### src/rtl/config_chain_loader.sv
// Serial loader for a daisy-chained string of switch-cell config registers.
// Takes host words in, shifts them LSB-first into the chain head, and
// returns the old chain contents from the tail as readback words.
//
// Ports:
//   config_clk, config_reset   clock, async active-low reset
//   start, abort               begin a pass / cancel the current pass
//   busy, done                 status; done pulses once per completed pass
//   wr_data/valid/ready        host bitstream words (valid/ready)
//   rd_data/valid/ready        readback words (valid/ready)
//   chain_en, chain_in         shift enable and serial data to chain head
//   chain_out                  serial data from chain tail
//   bits_left                  bits still to shift in this pass
module config_chain_loader #(
    parameter  int unsigned WORD_W    = 32,
    parameter  int unsigned CHAIN_LEN = 96,
    localparam int unsigned CNT_W     = $clog2(CHAIN_LEN + 1)
) (
    input  logic              config_clk,
    input  logic              config_reset,
    input  logic              start,
    input  logic              abort,
    output logic              busy,
    output logic              done,
    input  logic [WORD_W-1:0] wr_data,
    input  logic              wr_valid,
    output logic              wr_ready,
    output logic [WORD_W-1:0] rd_data,
    output logic              rd_valid,
    input  logic              rd_ready,
    output logic              chain_en,
    output logic              chain_in,
    input  logic              chain_out,
    output logic [CNT_W-1:0]  bits_left
);

    localparam int unsigned WB_W  = $clog2(WORD_W + 1);
    localparam int unsigned IDX_W = (WORD_W > 1) ? $clog2(WORD_W) : 1;

    typedef enum logic [2:0] {
        S_IDLE,
        S_FETCH,
        S_SHIFT,
        S_RDBK,
        S_DONE
    } state_e;

    state_e             state_q, state_d;
    logic [WORD_W-1:0]  sreg_q, sreg_d;
    logic [WORD_W-1:0]  cap_q, cap_d;
    logic [CNT_W-1:0]   bits_q, bits_d;
    logic [WB_W-1:0]    wb_q, wb_d;
    logic [IDX_W-1:0]   idx_q, idx_d;

    always_ff @(posedge config_clk or negedge config_reset) begin
        if (!config_reset) begin
            state_q <= S_IDLE;
            sreg_q  <= '0;
            cap_q   <= '0;
            bits_q  <= '0;
            wb_q    <= '0;
            idx_q   <= '0;
        end else begin
            state_q <= state_d;
            sreg_q  <= sreg_d;
            cap_q   <= cap_d;
            bits_q  <= bits_d;
            wb_q    <= wb_d;
            idx_q   <= idx_d;
        end
    end

    always_comb begin
        state_d = state_q;
        sreg_d  = sreg_q;
        cap_d   = cap_q;
        bits_d  = bits_q;
        wb_d    = wb_q;
        idx_d   = idx_q;
        if (abort && (state_q != S_IDLE)) begin
            // abort outranks every handshake in the same cycle
            state_d = S_IDLE;
            bits_d  = '0;
        end else begin
            unique case (state_q)
                S_IDLE: begin
                    if (start && !abort) begin
                        state_d = S_FETCH;
                        bits_d  = CNT_W'(CHAIN_LEN);
                    end
                end
                S_FETCH: begin
                    if (wr_valid) begin
                        sreg_d  = wr_data;
                        cap_d   = '0;
                        idx_d   = '0;
                        state_d = S_SHIFT;
                        // last word of a pass may be partial
                        if (32'(bits_q) >= WORD_W) begin
                            wb_d = WB_W'(WORD_W);
                        end else begin
                            wb_d = WB_W'(bits_q);
                        end
                    end
                end
                S_SHIFT: begin
                    // tail bit is captured on the same edge the chain shifts
                    cap_d[idx_q] = chain_out;
                    sreg_d       = sreg_q >> 1;
                    bits_d       = bits_q - CNT_W'(1);
                    idx_d        = idx_q + IDX_W'(1);
                    if (WB_W'(idx_q) == wb_q - WB_W'(1)) begin
                        state_d = S_RDBK;
                    end
                end
                S_RDBK: begin
                    if (rd_ready) begin
                        state_d = (bits_q == '0) ? S_DONE : S_FETCH;
                    end
                end
                S_DONE: begin
                    state_d = S_IDLE;
                end
                default: begin
                    state_d = S_IDLE;
                end
            endcase
        end
    end

    assign busy      = (state_q != S_IDLE);
    assign done      = (state_q == S_DONE);
    assign wr_ready  = (state_q == S_FETCH);
    assign rd_valid  = (state_q == S_RDBK);
    assign chain_en  = (state_q == S_SHIFT);
    assign chain_in  = (state_q == S_SHIFT) & sreg_q[0];
    assign rd_data   = cap_q;
    assign bits_left = bits_q;

endmodule
### config.mk
export PLATFORM = asap7
export DESIGN_NAME = config_chain_loader
export DESIGN_NICKNAME = d
export VERILOG_FILES = /design/src/rtl/config_chain_loader.sv
export SDC_FILE = /design/constraint.sdc
export NUM_CORES = 1
export LEC_CHECK = 0
export BUFFER_PORTS_ARGS = -buffer_cell BUFx2_ASAP7_75t_R
export CAP_MARGIN = 10
export CORE_MARGIN = 3
export CORE_UTILIZATION = 40
export CORNER = BC
export CTS_BUF_LIST = BUFx4_ASAP7_75t_R BUFx8_ASAP7_75t_R
export DETAILED_ROUTE_END_ITERATION = 8
export PLACE_DENSITY = 0.59
export REMOVE_ABC_BUFFERS = 1
export SETUP_SLACK_MARGIN = 40.0
export SLEW_MARGIN = 20
export SYNTH_ARGS = -nofsm -noshare
export SYNTH_HDL_FRONTEND = slang
export SYNTH_SLANG_ARGS = --single-unit
export TNS_END_PERCENT = 10
### constraint.sdc
# times in ps, capacitances in fF
create_clock -name config_clk -period 510 [get_ports config_clk]
set_clock_uncertainty 20 [all_clocks]
set_input_delay 0 -clock config_clk [delete_from_list [all_inputs] [get_ports config_clk]]
set_output_delay 0 -clock config_clk [all_outputs]
set_load 2 [all_outputs]
==> results of run 1 <==
## state kept, by name, indices dropped and copies added (netlist names)
register,cells
sreg_q,32
idx_q,5
bits_left,7
wb_q,6
state_q,3
rd_data,32
## kinds of logic (layout without fill, tap and decap cells)
| family | after synthesis | in the layout | share of synthesized area [%] |
|---|---|---|---|
| AND/OR/NAND/NOR | 109 | 109 | 14.5 |
| buffers and inverters | 87 | 320 | 7.28 |
| other | 1 | 85 | 0.0631 |
| flip-flops | 85 | 85 | 46.5 |
| AO/OA/AOI/OAI | 199 | 199 | 30.6 |
| XOR/XNOR | 5 | 5 | 1.18 |
## power by group through the flow
stage          combinational (mW)  sequential [mW]  clock [mW]
2_1_floorplan               0.346            0.368           0
5_1_grt                     0.497            0.377       0.172
3_3_place_gp                0.404            0.376           0
6_report                    0.474            0.372       0.163
3_5_place_dp                0.407            0.378           0
4_1_cts                     0.467            0.371       0.166
## through the flow
stage / instance area [um2] / setup slack [ps] / utilization [%]
5_1_grt: 93.3 / 160 / 56.0
3_5_place_dp: 79.7 / 204 / 47.9
3_3_place_gp: 79.7 / 208 / 47.9
6_report: 93.3 / 164 / 56.0
4_1_cts: 92.5 / 176 / 55.5
2_1_floorplan: 70.5 / 178 / -
## Yosys cell counts, types with 6 or more instances
cell type and n:
NAND2x1 48, AO21x1 74, AND4x1 7, INVx1 53, OA211x2 33, BUFx2 23, AND3x1 15, DFFASRHQNx1 85
AND2x2 18, AOI21x1 65, OAI21x1 8, OR3x1 6, AO32x1 7
## repair_timing
| action | in CTS | in global routing |
|---|---|---|
| hold endpoints to repair | 125 | 36 |
| endpoints found under the setup margin | 0 | 0 |
| hold buffers | 151 | 9 |
## critical path, stage by stage, from the launching register on
cell and delay, ps:
DFFASRHQNx1 68, AND2x4 30, NAND2x2 64, BUFx6f 44
NAND2x1 10, BUFx2 15, OA211x2 26, BUFx2 15
AOI21x1 8
## per-layer routing
metal	part of all wire [%]	vias to the layer above	routed length [um]	track usage, %
M7	0	-	0	0
M6	0	0	0	0
M5	6.1	0	103	2.50
M4	8.0	60	135	1.94
M3	47	252	802	10.9
M2	39	3125	654	12.0
M1	-	2211	-	-
## final timing paths
kind / endpoint / slack [ps] / depth (start not counted)
min in group asynchronous: rd_data[21]$_DFFE_PN0P_ / 9 / 6
setup / recovery: sreg_q[2]$_DFFE_PN0P_ / 164 / 8
hold / removal: rd_data[23]$_DFFE_PN0P_ / 4 / 6
setup reg to reg: sreg_q[2]$_DFFE_PN0P_ / 164 / 8
hold reg to reg: sreg_q[1]$_DFFE_PN0P_ / 18 / 1
max in group asynchronous: rd_data[20]$_DFFE_PN0P_ / 407 / 7
## area by class of cell
| cell class | count | area [um2] |
|---|---|---|
| Tie cell | 85 | 3.72 |
| Clock buffer | 13 | 1.55 |
| Tap cell | 94 | 2.74 |
| Multi-Input combinational cell | 313 | 32.0 |
| Sequential cell | 85 | 32.2 |
| Inverter | 56 | 2.52 |
| Timing Repair Buffer | 248 | 18.3 |
| Clock inverter | 3 | 0.219 |
| Fill cell | 947 | 73.2 |
## cell usage in the layout, fill, tap and decap left out, types with 8 or more instances in the layout
cell,n
BUFx2,243
DFFASRHQNx1,85
TIEHIx1,85
AO21x1,74
AOI21x1,65
INVx1,53
NAND2x1,48
OA211x2,33
AND2x2,18
AND3x1,15
BUFx4,10
OAI21x1,8
==> out/results.tsv, run 1 <==
metric	value	unit
syn_avg_cell_area	0.143	um2
synth_top_area_share	46.5	%
dieArea	367	um2
clk_pin_slew	19	ps
synth-seq-cells	85	
hp-start	chain_out	
io_pins	84	
viasPerCell	6.30	
syn-cell-area	69.3	um2
min_period_over_period	67.9	%
cp_max_fo	60	
fmax	2890	MHz
root_buffer	BUFx4	
cts_setup_buffers	0	
initial_core_util	41.6	%
fin_tns_setup	0	ps
swShare	40.0	%
num_rows	47	
fin_cells	897	
grt_pass1_vias	5420	
synth_area_leaders	DFFASRHQNx1 (46%), AOI21x1 (11%), AO21x1 (9.3%), NAND2x1 (6.1%), OA211x2 (5.6%)	
maxSlewViolCount	0	
required	524	ps
wirelength	1.70	mm
clkSinkCount	85	
yosysTopAreaCell	DFFASRHQNx1	
h-tree-depth	3	
die_h	19.2	um
cts_tree	done	
antenna_cells	0	
slew_headroom	35.3	%
area_growth	34.5	%
power_frac_clock	16.2	%
max-vdd-ir-drop	3.44	mV
worstSetupPathType	reg -> reg	
synth-main-ff-cell	DFFASRHQNx1	
holdWs	3.51	ps
worstSetupStartpointType	flip-flop	
gp_congestion	0.526	
timing.rr.start	state_q[0]$_DFFE_PN0P_	
first_pass_iters	3	
synth.distinct_cells	37	
p_sw	403	uW
drive_gt1_share	41.8	%
core	167	um2
critPathCaptureType	flip-flop	
rsz0062_at_grt	no	
power_frac_comb	47.0	%
cap_violations	0	
grt_first_pass_wirelength	2.68	mm
startpoint	state_q[0]$_DFFE_PN0P_	
intPower	605	uW
status	completed	
fin_nets	837	
dpl.hpwl	1.18	mm
clockBufferDepth	2	
clkLatencyLatePin	49	ps
grt_start_max_net_pins	61	
portBuffers	83	
drc	0	
overflow	0	
die_width	19.2	um
p_per_area	10800	mW/mm2
post_cts_resized	0	
ys_seq_area_share	46.5	%
syn_inst	486	
drt_iter0_markers	158	
leakage	48.1	nW
min_period	346	ps
synthArstFlopShare	100	%
cts-buffers-inserted	9	
yosysWarnings	1	
drt-wirelength-per-cell	1.89	um
num_vias	5648	
seqPwrFrac	36.9	%
worst_pin_slew	207	ps
finalSetupViolCount	0	
final_antenna_net_count	0	
critPathArrivalTime	360	ps
hold_viol_final	0	
dp.cells	720	
grtUsageTotal	5.60	%
hp-class	in -> reg	
fin_total_pwr	1.01	mW
Note: power is estimated with default switching activity, not from simulation.
==> inputs of run 2 (changes only) <==
PLACE_DENSITY = 0.61   (was 0.59)
clock period = 295 ps   (was 510 ps; I/O delays follow)
==> run 2 against run 1 <==
Compared with the run above: first-iteration DRC count is 13% lower; core utilization is 0.34 points higher; final area grew 0.61%; sequential cell count unchanged; non-clock buffer count grew 9; die area unchanged; setup slack got worse by 110 ps; clock power is 47% higher; critical endpoint is now chain_in; largest power group unchanged; highest routed layer unchanged.
==> out/results.tsv, run 2 (synthesized netlist as in run 1, its figures left out) <==
metric	value	unit	change
status	completed		unchanged
fin_total_pwr	1.69	mW	was 1.01 mW
max-vdd-ir-drop	5.33	mV	was 3.44 mV
r2r_end	sreg_q[25]$_DFFE_PN0P_		was sreg_q[2]$_DFFE_PN0P_
gp_congestion	0.526		about the same
cap_violations	0		unchanged
fin_nets	846		was 837
h-tree-depth	3		unchanged
cts_tree	done		unchanged
grt_first_pass_wirelength	2.72	mm	was 2.68 mm
drive_gt1_share	42.5	%	was 41.8%
clk_pin_slew	19	ps	about the same
min_period_over_period	81.5	%	
min_to	rd_data[23]$_DFFE_PN0P_		unchanged
critPathCaptureType	output port		was flip-flop
hp-start	chain_out		unchanged
io_pins	84		unchanged
holdWs	4.11	ps	was 3.51 ps
finalSetupViolCount	0		unchanged
first_pass_iters	4		was 3
wirelength	1.71	mm	was 1.70 mm
hp-class	in -> reg		unchanged
dp.cells	726		was 720
final_antenna_net_count	0		unchanged
root_buffer	BUFx4		unchanged
area_growth	35.3	%	was 34.5%
drc	0		unchanged
core	167	um2	unchanged
maxSlewViolCount	0		unchanged
min_path_cells	6		unchanged
overflow	0		unchanged
worstSetupStartpointType	flip-flop		unchanged
dpl.hpwl	1.19	mm	was 1.18 mm
min_period	240	ps	
multi_input_area	32.0	um2	unchanged
grt_pass1_vias	5381		was 5420
die_width	19.2	um	unchanged
leakage	48.7	nW	was 48.1 nW
dieArea	367	um2	unchanged
fmax	4160	MHz	
num_vias	5745		was 5648
fin_tns_setup	0	ps	unchanged
viasPerCell	6.34		was 6.30
dpl_cell_area	80.4	um2	was 79.7 um2
worstSetupPathType	reg -> out		was reg -> reg
post-route-util	56.4	%	was 56.0%
drt_iter0_markers	137		was 158
fin_cells	906		was 897
cts-buffers-inserted	9		unchanged
layout_commonest_cell	BUFx2		unchanged
finalInstanceArea	93.8	um2	was 93.3 um2
rsz0062_at_grt	no		unchanged
antenna_cells	0		unchanged
critPathMaxStageDelay	56	ps	was 68 ps
fin_ws	54.6	ps	was 164 ps
wl_m2	644	um	was 654 um
dr_wl_m4	151	um	was 135 um
crit_path_cell_trace	AND2x4 -> NAND2x2 -> BUFx6f -> NOR2x1 -> BUFx2		was AND2x4 -> NAND2x2 -> BUFx6f -> NAND2x1 -> BUFx2 -> OA211x2 -> BUFx2 -> AOI21x1
pre_cts_slack	55.2	ps	was 204 ps
num_rows	47		unchanged
layout_common_cells	BUFx2 (242), DFFASRHQNx1 (85), TIEHIx1 (85), AO21x1 (74), AOI21x1 (65)		was BUFx2 (243), DFFASRHQNx1 (85), TIEHIx1 (85), AO21x1 (74), AOI21x1 (65)
clkLatencyLatePin	49	ps	about the same
grt_start_max_net_pins	43		was 61
critPathArrivalTime	220	ps	was 360 ps
required	275	ps	was 524 ps
clockBufferDepth	2		unchanged
clkSinkCount	85		unchanged
p_per_area	18000	mW/mm2	was 10800 mW/mm2
timing.rr.start	state_q[2]$_DFFE_PN0P_		was state_q[0]$_DFFE_PN0P_
seq_area	32.2	um2	unchanged
wl_m3	816	um	was 802 um
n_fill_cell	895		was 947
hold_viol_final	0		unchanged
rrSetupSlack	55	ps	was 164 ps
cp_max_fo	19		was 60
drt-wirelength-per-cell	1.89	um	about the same
slew_headroom	65.5	%	was 35.3%
rr_worst_depth	7		was 8
grtUsageTotal	5.65	%	was 5.60%
worst_pin_slew	110	ps	was 207 ps
die_h	19.2	um	unchanged
portBuffers	83		unchanged
initial_core_util	41.6	%	unchanged
cpMaxStageDelayCell	DFFASRHQNx1		unchanged
-- run 2: changes by cell type in the layout (fill, tap and decap cells not counted), sizes merged --
cell | previous run | this run
BUF | 261 | 266
INV | 59 | 63
-- run 2: worst max path at each step --
stage / to / start / cells after the start
6_report: chain_in / state_q[2]$_DFFE_PN0P_ / 5
5_1_grt: chain_in / state_q[2]$_DFFE_PN0P_ / 5
4_1_cts: chain_in / state_q[1]$_DFFE_PN0P_ / 5
3_5_place_dp: rd_data[20]$_DFFE_PN0P_ / state_q[1]$_DFFE_PN0P_ / 6
3_3_place_gp: idx_q[2]$_DFFE_PN0P_ / state_q[1]$_DFFE_PN0P_ / 6
2_1_floorplan: sreg_q[0]$_DFFE_PN0P_ / state_q[1]$_DFFE_PN0P_ / 5
-- run 2: timing repair --
| item | in CTS | in global routing |
|---|---|---|
| setup buffers | 1 | 4 |
| gates resized for setup | 0 | 0 |
| setup endpoints to repair | 1 | 38 |
| hold buffers | 149 | 10 |
| hold endpoints to repair | 170 | 10 |
-- run 2: where the power goes --
group | total (mW) | internal, mW | switching, mW
clock | 0.239 | 0.0844 | 0.155
sequential | 0.630 | 0.515 | 0.115
combinational | 0.819 | 0.386 | 0.434
-- run 2: cell type report --
class | instances | share of cell area, %
Clock buffer | 9 | 0.979
Clock inverter | 7 | 0.528
Inverter | 56 | 2.69
Multi-Input combinational cell | 313 | 34.1
Sequential cell | 85 | 34.3
Tap cell | 94 | 2.92
Tie cell | 85 | 3.96
Timing Repair Buffer | 257 | 20.4
-- run 2: routing by layer --
metal / global-route usage [%] / share of wire, %
M3: 10.8 / 48
M6: 0 / 0
M4: 1.87 / 8.8
M5: 2.70 / 5.8
M7: 0 / 0
M2: 12.2 / 38
-- run 2: worst max-delay path: cells and delay by family, from the launching register on --
family / cells / cell delay, ps
and+or+nand+nor: 3 / 62
DFF: 1 / 56
buffers and inverters: 2 / 43
==> inputs of run 3 (changes only) <==
clock period = 216 ps   (was 295 ps; I/O delays follow)
==> run 3 against run 2 <==
Compared with the run above: the flow now finishes with violations (negative hold slack); via count rose by 4.6%; non-clock buffer count up 34; sequential share of layout area shrank 1.9 points; cell count rose by 3.8%; count of clock-buffer cells in the layout rose by 1; final area increased by 5.9%; register-to-register slack lost 51 ps; sequential power increased by 32%; power grew 47%; combinational power increased by 59%.
==> out/results.tsv, run 3 (synthesized netlist as in run 1, its figures left out) <==
metric	value	unit	change
pre_cts_slack	7.18	ps	was 55.2 ps
initial_core_util	41.6	%	unchanged
n_fill_cell	870		was 895
min_period	212	ps	
grt_start_max_net_pins	86		was 43
slew_headroom	39.0	%	was 65.5%
clkSinkCount	85		unchanged
num_vias	6011		was 5745
grt_pass1_vias	5692		was 5381
fin_nets	880		was 846
root_buffer	BUFx4		unchanged
cp_max_fo	14		was 19
p_per_area	25000	mW/mm2	was 18000 mW/mm2
drc	0		unchanged
viasPerCell	6.39		was 6.34
post-route-util	59.7	%	was 56.4%
fin_ws	3.87	ps	was 54.6 ps
dr_wl_m4	160	um	was 151 um
holdWs	-3.61	ps	was 4.11 ps
core	167	um2	unchanged
die_h	19.2	um	unchanged
maxSlewViolCount	0		unchanged
drive_gt1_share	45.0	%	was 42.5%
cpMaxStageDelayCell	DFFASRHQNx1		unchanged
cts_tree	done		unchanged
die_width	19.2	um	unchanged
crit_path_cell_trace	BUFx3 -> NAND2x2 -> OR2x2 -> AOI21x1 -> BUFx3 -> BUFx6f -> OA211x2 -> AOI21x1		was AND2x4 -> NAND2x2 -> BUFx6f -> NOR2x1 -> BUFx2
grt_first_pass_wirelength	2.87	mm	was 2.72 mm
drt-wirelength-per-cell	1.99	um	was 1.89 um
dp.cells	743		was 726
max-vdd-ir-drop	7.29	mV	was 5.33 mV
worst-path-buf-inv	3		was 2
grtUsageTotal	6.02	%	was 5.65%
crit_family	compound AO/OA/AOI/OAI gates		was simple AND/OR/NAND/NOR gates
critPathMaxStageDelay	45	ps	was 56 ps
dieArea	367	um2	unchanged
overflow	0		unchanged
num_rows	47		unchanged
leakage	56.9	nW	was 48.7 nW
layout_common_cells	BUFx2 (236), DFFASRHQNx1 (85), TIEHIx1 (85), AO21x1 (74), AOI21x1 (65)		was BUFx2 (242), DFFASRHQNx1 (85), TIEHIx1 (85), AO21x1 (74), AOI21x1 (65)
cts-buffers-inserted	9		unchanged
area_growth	43.3	%	was 35.3%
fin_cells	940		was 906
hold_viol_final	3		was 0
portBuffers	83		unchanged
multi_input_area	32.2	um2	was 32.0 um2
final_antenna_net_count	0		unchanged
h-tree-depth	3		unchanged
highest_layer	M5		unchanged
hp-class	in -> async		was in -> reg
clk_pin_slew	20	ps	was 19 ps
first_pass_iters	3		was 4
min_period_over_period	98.2	%	
critPathArrivalTime	228	ps	was 220 ps
wl_m2	674	um	was 644 um
required	232	ps	was 275 ps
finalSetupViolCount	0		unchanged
clockBufferDepth	2		unchanged
clkLatencyLatePin	48	ps	was 49 ps
gp_congestion	0.537		was 0.526
drt_iter0_markers	110		was 137
fin_tns_setup	0	ps	unchanged
layout_commonest_cell	BUFx2		unchanged
seq_area	32.2	um2	unchanged
dpl.hpwl	1.22	mm	was 1.19 mm
status	finished, violations left		was completed
worst_pin_slew	195	ps	was 110 ps
io_pins	84		unchanged
rsz0062_at_grt	yes		was no
worstSetupStartpointType	flip-flop		unchanged
fmax	4710	MHz	
wirelength	1.87	mm	was 1.71 mm
worstSetupPathType	reg -> reg		was reg -> out
antenna_cells	0		unchanged
wl_m3	934	um	was 816 um
critPathCaptureType	flip-flop		was output port
violations	negative hold slack		
cap_violations	0		unchanged
run 3: cell types whose count changed in the layout (fill, tap and decap cells not counted), moves of 4 or more:
cell     previous run  this run
BUFx3              11        34
INVx2               5         1
BUFx12f             0         8
BUFx6f              4         8
BUFx2             242       236
run 3: path summary, 6_finish.rpt:
kind | start | endpoint | slack, ps | depth (start not counted)
setup reg to reg | state_q[1]$_DFFE_PN0P_ | sreg_q[12]$_DFFE_PN0P_ | 4 | 8
min in group config_clk | chain_out | rd_data[15]$_DFFE_PN0P_ | 5 | 6
hold / removal | config_reset | rd_data[20]$_DFFE_PN0P_ | -4 | 7
setup / recovery | state_q[1]$_DFFE_PN0P_ | sreg_q[12]$_DFFE_PN0P_ | 4 | 8
hold reg to reg | sreg_q[5]$_DFFE_PN0P_ | sreg_q[5]$_DFFE_PN0P_ | 19 | 1
max in group asynchronous | config_reset | wb_q[1]$_DFFE_PN0P_ | 112 | 7
run 3: area by class of cell:
type,instances,area share (%)
clock buffers,10,1.10
clock inverters,6,0.455
inverters,56,2.60
multi-input cells,313,32.4
flip-flops and latches,85,32.4
well taps,94,2.76
tie cells,85,3.74
repair buffers,291,24.5
run 3: where the power goes:
part           switching [mW]  total, mW  internal [mW]
Combinational           0.659       1.30          0.640
Sequential              0.129      0.833          0.704
Clock                   0.218      0.353          0.136
Total                    1.01       2.49           1.48
run 3: worst register-to-register path, stage by stage, from the launching register on:
cell and delay (ps):
DFFASRHQNx1 45, BUFx3 20, NAND2x2 9, OR2x2 16, AOI21x1 14, BUFx3 18
BUFx6f 15, OA211x2 32, AOI21x1 11
run 3: routing by layer:
layer  track usage [%]  up-vias
M2                12.6     3320
M1                   -     2296
M5                2.55        0
M7                   0        -
M3                12.3      337
M6                   0        0
M4                1.78       58
run 3: per-stage QoR:
step	power, mW	cell area [um2]
finish	2.49	99.4
global route	2.58	99.4
CTS	2.38	96.4
detailed placement	1.92	82.4
global placement	1.91	82.4
floorplan	1.68	70.5
run 3: timing repair:
action	4_1_cts	5_1_grt
pin swaps	2	7
hold endpoints to repair	170	0
setup buffers	6	14
endpoints found under the setup margin	90	91
hold buffers	154	0
gates cloned	2	5
